`config.mk`:
```
export PLATFORM = ihp-sg13g2
export DESIGN_NAME = rr_arbiter4
export DESIGN_NICKNAME = d
export VERILOG_FILES = /design/src/rtl/rr_arbiter4.sv
export SDC_FILE = /design/constraint.sdc
export NUM_CORES = 1
export LEC_CHECK = 0
export BUFFER_PORTS_ARGS = -buffer_cell sg13g2_buf_2
export CAP_MARGIN = 20
export CORE_AREA = 25 25 88 91
export DETAILED_ROUTE_END_ITERATION = 8
export DIE_AREA = 0 0 113 116
export PLACE_DENSITY_LB_ADDON = 0.05
export SYNTH_ARGS = -nofsm -noshare
export SYNTH_HDL_FRONTEND = slang
export SYNTH_SLANG_ARGS = --single-unit
```
`constraint.sdc`:
```
create_clock -name clk -period 1.9 [get_ports clk]
set_input_delay 0.285 -clock clk [delete_from_list [all_inputs] [get_ports clk]]
set_output_delay 0.285 -clock clk [all_outputs]
set_load 0.005 [all_outputs]
```
`src/rtl/rr_arbiter4.sv`:
```
// rr_arbiter4 -- four-requester round-robin arbiter with bounded hold.
//
// Shares one resource between four clients. The winner's index is
// registered and decoded into a registered one-hot grant. A hold counter
// limits how long one client keeps the resource while another waits;
// without competition a grant is held indefinitely.
//
// Ports:
//   clk        rising-edge clock
//   rst_n      synchronous active-low reset
//   en         arbiter enable; no grants are issued while low
//   req[3:0]   request vector, bit i = requester i wants the resource
//   grant[3:0] registered one-hot grant, zero when idle
//   grant_idx  binary index of the grantee, meaningful only when busy=1
//   busy       high while a grant is active
//
// Parameters:
//   MAX_HOLD   max consecutive grant cycles while others wait (1..255)
//   CNT_W      hold counter width, 2**CNT_W >= MAX_HOLD
module rr_arbiter4 #(
  parameter int unsigned MAX_HOLD = 8,
  parameter int unsigned CNT_W    = 8
) (
  input  logic       clk,
  input  logic       rst_n,
  input  logic       en,
  input  logic [3:0] req,
  output logic [3:0] grant,
  output logic [1:0] grant_idx,
  output logic       busy
);

  typedef enum logic {
    S_IDLE,
    S_GRANT
  } state_e;

  localparam logic [CNT_W-1:0] HOLD_LIM = CNT_W'(MAX_HOLD - 1);

  state_e           state_q, state_d;
  logic [1:0]       idx_q,   idx_d;
  logic [1:0]       last_q,  last_d;
  logic [CNT_W-1:0] hold_q,  hold_d;
  logic [3:0]       grant_q, grant_d;

  // Round-robin pick: search ptr+1, ptr+2, ptr+3, ptr+4 (mod 4).
  // Result is {valid, index}.
  function automatic logic [2:0] rr_pick(input logic [3:0] cand,
                                         input logic [1:0] ptr);
    logic [2:0] res;
    logic [1:0] idx;
    res = '0;
    for (int unsigned i = 1; i <= 4; i++) begin
      idx = ptr + 2'(i);
      if (!res[2] && cand[idx]) res = {1'b1, idx};
    end
    return res;
  endfunction

  // last_q always equals the current grantee while granted, so the same
  // pointer serves both the idle search and the release/preempt searches.
  logic [2:0] pick_all;
  logic [2:0] pick_oth;
  logic [3:0] req_oth;

  assign req_oth  = req & ~grant_q;
  assign pick_all = rr_pick(req, last_q);
  assign pick_oth = rr_pick(req_oth, last_q);

  always_comb begin
    state_d = state_q;
    idx_d   = idx_q;
    last_d  = last_q;
    hold_d  = hold_q;
    grant_d = grant_q;

    unique case (state_q)
      S_IDLE: begin
        if (en && pick_all[2]) begin
          state_d = S_GRANT;
          idx_d   = pick_all[1:0];
          last_d  = pick_all[1:0];
          hold_d  = '0;
          grant_d = 4'b0001 << pick_all[1:0];
        end
      end

      S_GRANT: begin
        if (!en) begin
          state_d = S_IDLE;
          idx_d   = '0;
          hold_d  = '0;
          grant_d = '0;
        end else if (!req[idx_q]) begin
          // Release: hand over directly with no idle bubble when possible.
          if (pick_all[2]) begin
            idx_d   = pick_all[1:0];
            last_d  = pick_all[1:0];
            hold_d  = '0;
            grant_d = 4'b0001 << pick_all[1:0];
          end else begin
            state_d = S_IDLE;
            idx_d   = '0;
            hold_d  = '0;
            grant_d = '0;
          end
        end else if (hold_q == HOLD_LIM && pick_oth[2]) begin
          // Preempt: the current holder stays eligible for its next turn.
          idx_d   = pick_oth[1:0];
          last_d  = pick_oth[1:0];
          hold_d  = '0;
          grant_d = 4'b0001 << pick_oth[1:0];
        end else if (hold_q != HOLD_LIM) begin
          hold_d = hold_q + 1'b1;
        end
      end

      default: begin
        state_d = S_IDLE;
        idx_d   = '0;
        hold_d  = '0;
        grant_d = '0;
      end
    endcase
  end

  always_ff @(posedge clk) begin
    if (!rst_n) begin
      state_q <= S_IDLE;
      idx_q   <= '0;
      last_q  <= 2'd3;
      hold_q  <= '0;
      grant_q <= '0;
    end else begin
      state_q <= state_d;
      idx_q   <= idx_d;
      last_q  <= last_d;
      hold_q  <= hold_d;
      grant_q <= grant_d;
    end
  end

  assign grant     = grant_q;
  assign grant_idx = idx_q;
  assign busy      = (state_q == S_GRANT);

endmodule

```
==> results.cfg, run 1 <==
[route]
dr.pass1.iters = 4
avgViaCountPerCell = 6.37
drt-wirelength-per-cell_um = 21.6
vias = 1281
routed_wirelength_um = 4340
ant_nets = 0
drc = 0
drt-initial-drc-count = 108

[place]
dpl.hpwl_um = 3460
place.gp.congestion = 0.500
io_buffer_count = 13

[final_layout]
finished_core_util_pct = 63.3
num-nets-final = 207
area_delta_synth_final_pct = 12.0
drive_gt1_share_pct = 12.4
antenna-diode-count = 0

[synth]
yosys.cell_types.count = 36
register_bit_total_from_synthesis = 17
synth.top_cells.by_area = sg13g2_dfrbpq_1 37%, sg13g2_nand2_1 5.4%, sg13g2_nor2_1 5.4%
ys_dominant_reg_cell = sg13g2_dfrbpq_1
synth_top_cell_by_area = sg13g2_dfrbpq_1
synth_top_cell_area_share_pct = 36.8
syn_area_per_cell_um2 = 14.2
post_synth_inst_count = 160
yosys.area_share.xor_xnor_pct = 2.56
synth_comb_area_leader = simple AND/OR/NAND/NOR gates
synthSimpleGateAreaFrac_pct = 32.5
syn_area_mm2 = 0.00226
yosys-mux-area-fraction_pct = 2.48
compound_cell_area_share_of_the_yosys_netlist_pct = 20.1
synth.cells.most_frequent = 17 x sg13g2_dfrbpq_1, 17 x sg13g2_nand2_1, 17 x sg13g2_nor2_1
synth.yosys.seq_area_share_pct = 36.8
yosys_warns = 1

[die]
num_rows = 17
die_area_mm2 = 0.0131
placeable_core_area_mm2 = 0.00401
fp.dieH_um = 116
die_width_um = 113
effective_utilization_at_floorplan_pct = 56.5
io-pin-count = 14
well_taps = 0

[timing]
timing.setup.tns_ns = 0
maxSlewViolCount = 0
setup_viol = 0
max_freq_mhz = 732
share_of_the_clock_period_used_by_the_worst_path_pct = 71.9
worst-slew-pin-transition_ns = 0.292
rsz0062_at_grt = no
fanout_violations = 0
slew-limit-headroom_pct = 88.4
finalHoldViolCount = 0
period_minus_slack_ns = 1.37
clock_skew_ns = 0.00731

[cts]
insertion_delay_ns = 0.19
cts_resized = 0
cts.path.max_buffers = 2
post_cts_hold_fix_bufs = 0
cts_post_setup_buffers_inserted = 0
tritoncts_num_sinks = 17
ctsHtreeMaxLevel = 2
tritoncts.num_buffers = 5
path_clk_slew_ns = 0.06
cts_tree = done
ctsRootBufferMaster = sg13g2_buf_2

[power]
power_consumption_uw = 787
power.static_leakage_uw = 0.0992
worst_vdd_drop_v = 0.00341
power.density_mw_per_mm2 = 310

[critical_path]
cp_data_required_time_ns = 1.98
crit_path_end_kind = register
critical_path_arrival_ns = 1.45
crit_fanout = 7
worstSetupPathType = input port to register
worst_setup_path_start_kind = input port

[global_route]
number_of_antenna_violations_at_the_first_check_in_global_routing = 0
grt_pass1_wl_um = 7060
largest_net_degree_at_the_start_of_global_routing = 9
globalRouteOverflowTotal = 0
first_global_vias = 1204
global_route.usage.total_pct = 4.80

[job]
maxCapViolations = 0

[outcome]
run_status = complete, no violations

[worst_hold_path]
min-delay-path-class = input port to register
-- logic make-up after synthesis --
| kind of cell | after synthesis |
|---|---|
| AOI/OAI and AO/OA | 44 |
| other | 1 |
| xor gates and xnor gates | 4 |
| muxes | 2 |
| DFF | 17 |
| buffers and inverters | 11 |
| and+or+nand+nor | 81 |
-- routing by layer --
layer / track usage [%] / wire length [um]
Metal5: 0 / 0
Metal4: 0.0352 / 180
Metal3: 6.63 / 1810
Metal2: 13.2 / 2350
-- cell usage in the layout (no fill, tap or decap), types with 2 or more instances in the layout --
master and count:
sg13g2_buf_2 18, sg13g2_nand2_1 17, sg13g2_nor2_1 17, sg13g2_dfrbpq_1 17, sg13g2_tiehi 17, sg13g2_o21ai_1 13, sg13g2_a21oi_1 12, sg13g2_a22oi_1 11
sg13g2_inv_1 10, sg13g2_buf_1 8, sg13g2_nor2b_1 7, sg13g2_nand3_1 7, sg13g2_and2_1 5, sg13g2_nand2b_1 5, sg13g2_nor3_1 5, sg13g2_a21o_1 4
sg13g2_xor2_1 3, sg13g2_nand2b_2 2, sg13g2_nor4_1 2, sg13g2_or2_1 2, sg13g2_and4_1 2, sg13g2_nand3b_1 2, sg13g2_nand4_1 2, sg13g2_a221oi_1 2
-- final timing paths --
kind | start | endpoint | slack, ns | cells after the start
max | req[3] | grant[1] | 0.53 | 8
min | rst_n | hold_q[2] | 0.29 | 3
max reg2reg | grant[3] | grant[1] | 0.59 | 6
min reg2reg | hold_q[2] | hold_q[2] | 0.32 | 2
-- metrics by stage --
stage | std cells | cell area [um2] | worst slack (ns) | hold slack [ns]
final | 201 | 2540 | 0.533 | 0.289
after global routing | 201 | 2540 | 0.501 | 0.276
after CTS | 201 | 2540 | 0.576 | 0.284
after detailed placement | 193 | 2470 | 0.375 | 0.304
after global placement | 193 | 2470 | 0.438 | 0.306
after floorplan | 176 | 2380 | 0.650 | 0.284
-- flip-flops by register name, summed over array words and instances (netlist names) --
| register | cells |
|---|---|
| busy | 1 |
| grant | 4 |
| grant_idx | 2 |
| hold_q | 8 |
| last_q | 2 |
-- report_power, final --
part	switching, uW	internal [uW]	total, uW
registers	11.6	498	509
clock network	80.7	56.9	138
logic	82.1	58.3	140
total	174	613	787
-- cell type report --
class                           instances  area [um2]
Sequential cell                        17         833
Timing Repair Buffer                   21         176
Clock inverter                          3        16.3
Tie cell                               17         123
Clock buffer                            5        45.4
Fill cell                             229        1470
Multi-Input combinational cell        131        1300
Inverter                                7        38.1
-- worst max-delay path: stages --
cell and delay (ns):
sg13g2_buf_2 0.09, sg13g2_buf_1 0.12, sg13g2_nand2b_1 0.13, sg13g2_and4_2 0.15, sg13g2_or3_1 0.22, sg13g2_a21o_2 0.20, sg13g2_a22oi_1 0.09, sg13g2_and4_1 0.16
Note: power is estimated with default switching activity, not from simulation.
==> run 2: changes to the inputs <==
==> constraint.sdc (replaced) <==
create_clock -name clk -period 1.4 [get_ports clk]
set_input_delay 0.21 -clock clk [delete_from_list [all_inputs] [get_ports clk]]
set_output_delay 0.21 -clock clk [all_outputs]
set_load 0.005 [all_outputs]
==> results.cfg, run 2 (synthesis gave the netlist of run 1 again) <==
[die]
die_width_um = 113
io-pin-count = 14
effective_utilization_at_floorplan_pct = 56.5
fp.dieH_um = 116
placeable_core_area_mm2 = 0.00401
die_area_mm2 = 0.0131
well_taps = 0
num_rows = 17

[global_route]
top_usage_layer = Metal2
first_global_vias = 1206
global_route.usage.metal4_pct = 0.176
metal2_usage_grt_pct = 12.7
largest_net_degree_at_the_start_of_global_routing = 9
global_route.usage.total_pct = 4.76
number_of_antenna_violations_at_the_first_check_in_global_routing = 0
globalRouteOverflowTotal = 0
grt_util_metal3_pct = 6.80
grt_pass1_wl_um = 7060

[final_layout]
largest_register_ffs = 8
area_delta_synth_final_pct = 12.7
regMostFlops = hold_q
drive_gt1_share_pct = 12.3
antenna-diode-count = 0
layout.cells.most_common_list = 18 x sg13g2_buf_2, 17 x sg13g2_nand2_1, 17 x sg13g2_nor2_1, 17 x sg13g2_dfrbpq_1, 17 x sg13g2_tiehi
commonest_non_fill_non_tap_cell_in_the_layout = sg13g2_buf_2
instances_no_fill = 203
num-nets-final = 209

[timing]
share_of_the_clock_period_used_by_the_worst_path_pct = 90.1
finalHoldViolCount = 0
period_minus_slack_ns = 1.26
rsz0062_at_grt = no
max_freq_mhz = 793
slew-limit-headroom_pct = 89.6
clock_skew_ns = 0.00686
timing.setup.tns_ns = 0
fanout_violations = 0
setup_viol = 0
worst-slew-pin-transition_ns = 0.262
maxSlewViolCount = 0

[place]
place.gp.congestion = 0.524
io_buffer_count = 13
dpl.hpwl_um = 3480
dp.cells = 195

[critical_path]
worst_r2r_startpoint = grant[0]
crit_path_end_kind = register
cp_data_required_time_ns = 1.46
regToRegSetupSlack_ns = 0.14
worstSetupPathType = register to register
critical_path_arrival_ns = 1.33
critPathLaunch = grant[0]
crit_fanout = 6
r2r-end = grant[1]
worst_setup_path_start_kind = register
reg2regPathDepth = 7

[cts]
cts_resized = 0
tritoncts.num_buffers = 5
tritoncts_num_sinks = 17
ctsHtreeMaxLevel = 2
cts.path.max_buffers = 2
ctsRootBufferMaster = sg13g2_buf_2
cts_post_setup_buffers_inserted = 0
path_clk_slew_ns = 0.05
insertion_delay_ns = 0.18
cts_tree = done
post_cts_hold_fix_bufs = 0

[power]
internal_power_uw = 832
power.density_mw_per_mm2 = 417
worst_vdd_drop_v = 0.00196
power.sequential.fraction_pct = 64.9
power_switching_uw = 232
power.share.switching_pct = 21.8
pwr-share-clk_pct = 17.3
power.static_leakage_uw = 0.0982
comb_power_share_pct = 17.8

[route]
wl_metal4_um = 239
dr.pass1.iters = 4
avgViaCountPerCell = 6.19
metal3_layer_wire_length_in_the_routed_design_um = 1710
drt-wirelength-per-cell_um = 21.0
ant_nets = 0
drt-initial-drc-count = 116
routed_wirelength_um = 4270
drc = 0
wl_metal2_um = 2320
vias = 1257

[worst_hold_path]
min-delay-path-class = input port to register
holdPathEnd = hold_q[2]
min_from = rst_n
hold-path-cell-count = 3

[job]
maxCapViolations = 0

[outcome]
run_status = complete, no violations
-- run 2: cell types whose count changed in the layout (fill, tap and decap cells not counted), sizes merged --
cell,previous run,this run
buf,26,28
-- run 2: worst max path at each step --
stage | to | slack (ns) | cells past startpoint
after floorplan | grant[1] | 0.22 | 8
after global placement | grant[3] | 0.07 | 8
after detailed placement | grant[3] | 0.03 | 8
after CTS | grant[1] | 0.14 | 7
after global routing | grant[2] | 0.03 | 7
final | grant[1] | 0.14 | 7
-- run 2: cell type report --
cell class | instances | area [um2]
Timing Repair Buffer | 23 | 191
Fill cell | 231 | 1460
Sequential cell | 17 | 833
Inverter | 7 | 38.1
Multi-Input combinational cell | 131 | 1300
Clock inverter | 3 | 16.3
Clock buffer | 5 | 45.4
Tie cell | 17 | 123
-- run 2: power groups by stage --
stage	Combinational [uW]	Clock, uW	Sequential, uW
2_1_floorplan	134	0	697
6_report	189	184	691
3_5_place_dp	187	0	702
4_1_cts	188	193	691
3_3_place_gp	184	0	701
5_1_grt	210	216	693
-- run 2: metal layers --
metal   up-vias  share of wire (%)
Metal1      649                  -
Metal2      557                 54
Metal3       51                 40
Metal4        0                5.6
Metal5        -                  0
-- run 2: per-stage QoR --
step                      hold WS (ns)  power (uW)  worst slack, ns  instance area, um2  utilization (%)
after detailed placement         0.301         889           0.0339                2490             62.1
after floorplan                  0.284         831            0.225                2380                -
after global placement           0.305         885           0.0749                2490             62.1
after CTS                        0.213        1070            0.142                2550             63.6
after global routing             0.202        1120           0.0339                2550             63.6
final                            0.221        1060            0.138                2550             63.6
-- run 2: critical path: stages (launching register included) --
cell	delay, ns
sg13g2_dfrbpq_1	0.23
sg13g2_nand2b_2	0.13
sg13g2_and4_2	0.22
sg13g2_or3_1	0.10
sg13g2_buf_1	0.13
sg13g2_a21oi_1	0.10
sg13g2_a22oi_1	0.08
sg13g2_and4_1	0.15
==> run 3: changes to the inputs <==
--- a/config.mk
+++ b/config.mk
@@ -5,12 +5,15 @@
 export SDC_FILE = /design/constraint.sdc
 export NUM_CORES = 1
 export LEC_CHECK = 0
+export ABC_AREA = 1
 export BUFFER_PORTS_ARGS = -buffer_cell sg13g2_buf_2
 export CAP_MARGIN = 20
-export CORE_AREA = 25 25 88 91
+export CORE_ASPECT_RATIO = 0.9
+export CORE_MARGIN = 25
+export CORE_UTILIZATION = 60
 export DETAILED_ROUTE_END_ITERATION = 8
-export DIE_AREA = 0 0 113 116
 export PLACE_DENSITY_LB_ADDON = 0.05
+export SETUP_SLACK_MARGIN = 0.5
 export SYNTH_ARGS = -nofsm -noshare
 export SYNTH_HDL_FRONTEND = slang
 export SYNTH_SLANG_ARGS = --single-unit
==> results.cfg, run 3 <==
[outcome]
run_status = finished, violations left
failed_checks = setup timing

[synth]
yosys.cell_types.count = 23
synth.cells.most_frequent = 85 x sg13g2_nand2_1, 25 x sg13g2_nand3_1, 20 x sg13g2_a21oi_1, 20 x sg13g2_nor2_1
yosys_warns = 1
synth.yosys.seq_area_share_pct = 29.9
register_bit_total_from_synthesis = 17
synth.top_cells.by_area = sg13g2_dfrbpq_1 30%, sg13g2_nand2_1 22%, sg13g2_nand3_1 8.2%
ys_dominant_reg_cell = sg13g2_dfrbpq_1
syn_area_mm2 = 0.00278
synth_top_cell_area_share_pct = 29.9
post-synth-top-count-cell = sg13g2_nand2_1
post_synth_inst_count = 241
synth_top_cell_by_area = sg13g2_dfrbpq_1
syn_area_per_cell_um2 = 11.5

[route]
drt-wirelength-per-cell_um = 18.6
wl_metal4_um = 283
drt-initial-drc-count = 129
avgViaCountPerCell = 5.47
dr.pass1.iters = 4
drc = 0
ant_nets = 0
metal3_layer_wire_length_in_the_routed_design_um = 2760
routed_wirelength_um = 6010
wl_metal2_um = 2960
vias = 1767

[die]
io-pin-count = 14
num_rows = 16
die_area_mm2 = 0.0140
effective_utilization_at_floorplan_pct = 64.7
well_taps = 0
fp.dieH_um = 115
die_width_um = 122
placeable_core_area_mm2 = 0.00430

[critical_path]
crit_path_end_kind = register
cp_data_required_time_ns = 1.47
crit_fanout = 7
timing.critical_path.cells = buf_8 -> xnor2_1 -> nand2_2 -> nand2_2 -> nor2_2 -> nand2_2 -> nor2_2 -> nor2_2 -> buf_1 -> buf_1 -> buf_1 -> buf_1 -> nand3_1 -> nand2_1 -> nor2b_2 -> nor2_2
delay_contributed_by_the_slowest_stage_of_the_critical_path_ns = 0.20
critical_path_arrival_ns = 1.49
worstSetupPathType = register to register
path_buf_inv = 5
worst_setup_path_start_kind = register
timing.critical_path.max_delay_family = simple AND/OR/NAND/NOR gates
crit_slowest_cell = sg13g2_dfrbpq_2

[final_layout]
largest_register_ffs = 8
area_delta_synth_final_pct = 28.2
drive_gt1_share_pct = 28.5
regMostFlops = hold_q
antenna-diode-count = 0
instances_no_fill = 323
commonest_non_fill_non_tap_cell_in_the_layout = sg13g2_nand2_1
layout.cells.most_common_list = 61 x sg13g2_nand2_1, 39 x sg13g2_buf_1, 37 x sg13g2_nand2_2
finished_core_util_pct = 83.0
num-nets-final = 329

[cts]
cts.path.max_buffers = 2
tritoncts.num_buffers = 5
ctsHtreeMaxLevel = 2
cts_tree = done
path_clk_slew_ns = 0.04
post_cts_hold_fix_bufs = 0
insertion_delay_ns = 0.18
ctsRootBufferMaster = sg13g2_buf_4
tritoncts_num_sinks = 17

[power]
worst_vdd_drop_v = 0.0157
power_consumption_uw = 3140
power.density_mw_per_mm2 = 880
power.static_leakage_uw = 0.0684

[global_route]
first_global_vias = 1780
number_of_antenna_violations_at_the_first_check_in_global_routing = 0
grt_pass1_wl_um = 9840
globalRouteOverflowTotal = 0
global_route.usage.total_pct = 6.21
largest_net_degree_at_the_start_of_global_routing = 9

[timing]
period_minus_slack_ns = 1.43
worst-slew-pin-transition_ns = 0.189
clock_skew_ns = 0.00479
setup_viol = 5
fanout_violations = 0
max_freq_mhz = 701
finalHoldViolCount = 0
rsz0062_at_grt = yes
maxSlewViolCount = 0
timing.final.ws_setup_ns = -0.0266
timing.setup.tns_ns = -0.0611
slew-limit-headroom_pct = 92.5
share_of_the_clock_period_used_by_the_worst_path_pct = 102

[place]
place.gp.congestion = 0.481
dpl.hpwl_um = 4380
io_buffer_count = 13
dp.cells = 285

[worst_hold_path]
min-delay-path-class = input port to register

[job]
maxCapViolations = 0
-- run 3: routing by layer --
layer,share of wire [%],vias to the layer above,global-route usage [%]
Metal5,0.17,-,0
Metal4,4.7,2,0
Metal3,46,60,10.5
Metal2,49,785,14.9
Metal1,-,920,-
-- run 3: final timing paths --
check                           slack [ns]  cells past startpoint         to       from
worst max-delay path                 -0.03                     16   grant[0]  last_q[0]
worst min-delay path                  0.24                      3   grant[0]      rst_n
worst max register to register       -0.03                     16   grant[0]  last_q[0]
worst min register to register        0.31                      2  hold_q[3]  hold_q[3]
-- run 3: power breakdown --
| group | switching, uW | internal, uW |
|---|---|---|
| registers | 74.9 | 808 |
| clock network | 119 | 138 |
| logic | 1170 | 824 |
-- run 3: cell type report --
type | count | area [um2]
fill | 186 | 731
sequential | 17 | 836
clock buffer | 5 | 72.6
tie | 17 | 123
multi-input combinational | 198 | 1850
timing repair buffer | 62 | 535
inverter | 21 | 136
clock inverter | 3 | 16.3
-- run 3: cells by family (layout without fill, tap and decap cells) --
logic type                count (synthesis)  after routing  synth area share (%)
AOI/OAI and AO/OA                        23             23                  7.50
xor gates and xnor gates                  7              7                  3.65
buffers and inverters                    25             91                  8.87
DFF                                      17             17                  29.9
other                                     1             17                 0.261
and+or+nand+nor                         168            168                  49.8
-- run 3: timing repair --
item,CTS,global route
resized for setup,23,24
pin swaps,18,12
setup buffers,24,6
endpoints found under the setup margin,17,17
-- run 3: tightest hold or removal path: stages --
cell            delay, ns
sg13g2_buf_2         0.10
sg13g2_nand2_2       0.06
sg13g2_nor2_2        0.03
-- run 3: metrics by stage --
step	worst slack (ns)	area (um2)	hold slack, ns
finish	-0.0266	3570	0.245
global route	-0.153	3570	0.245
CTS	0.0432	3440	0.231
detailed placement	-0.000486	3070	0.287
global placement	0.0273	3070	0.286
floorplan	0.186	2900	0.273
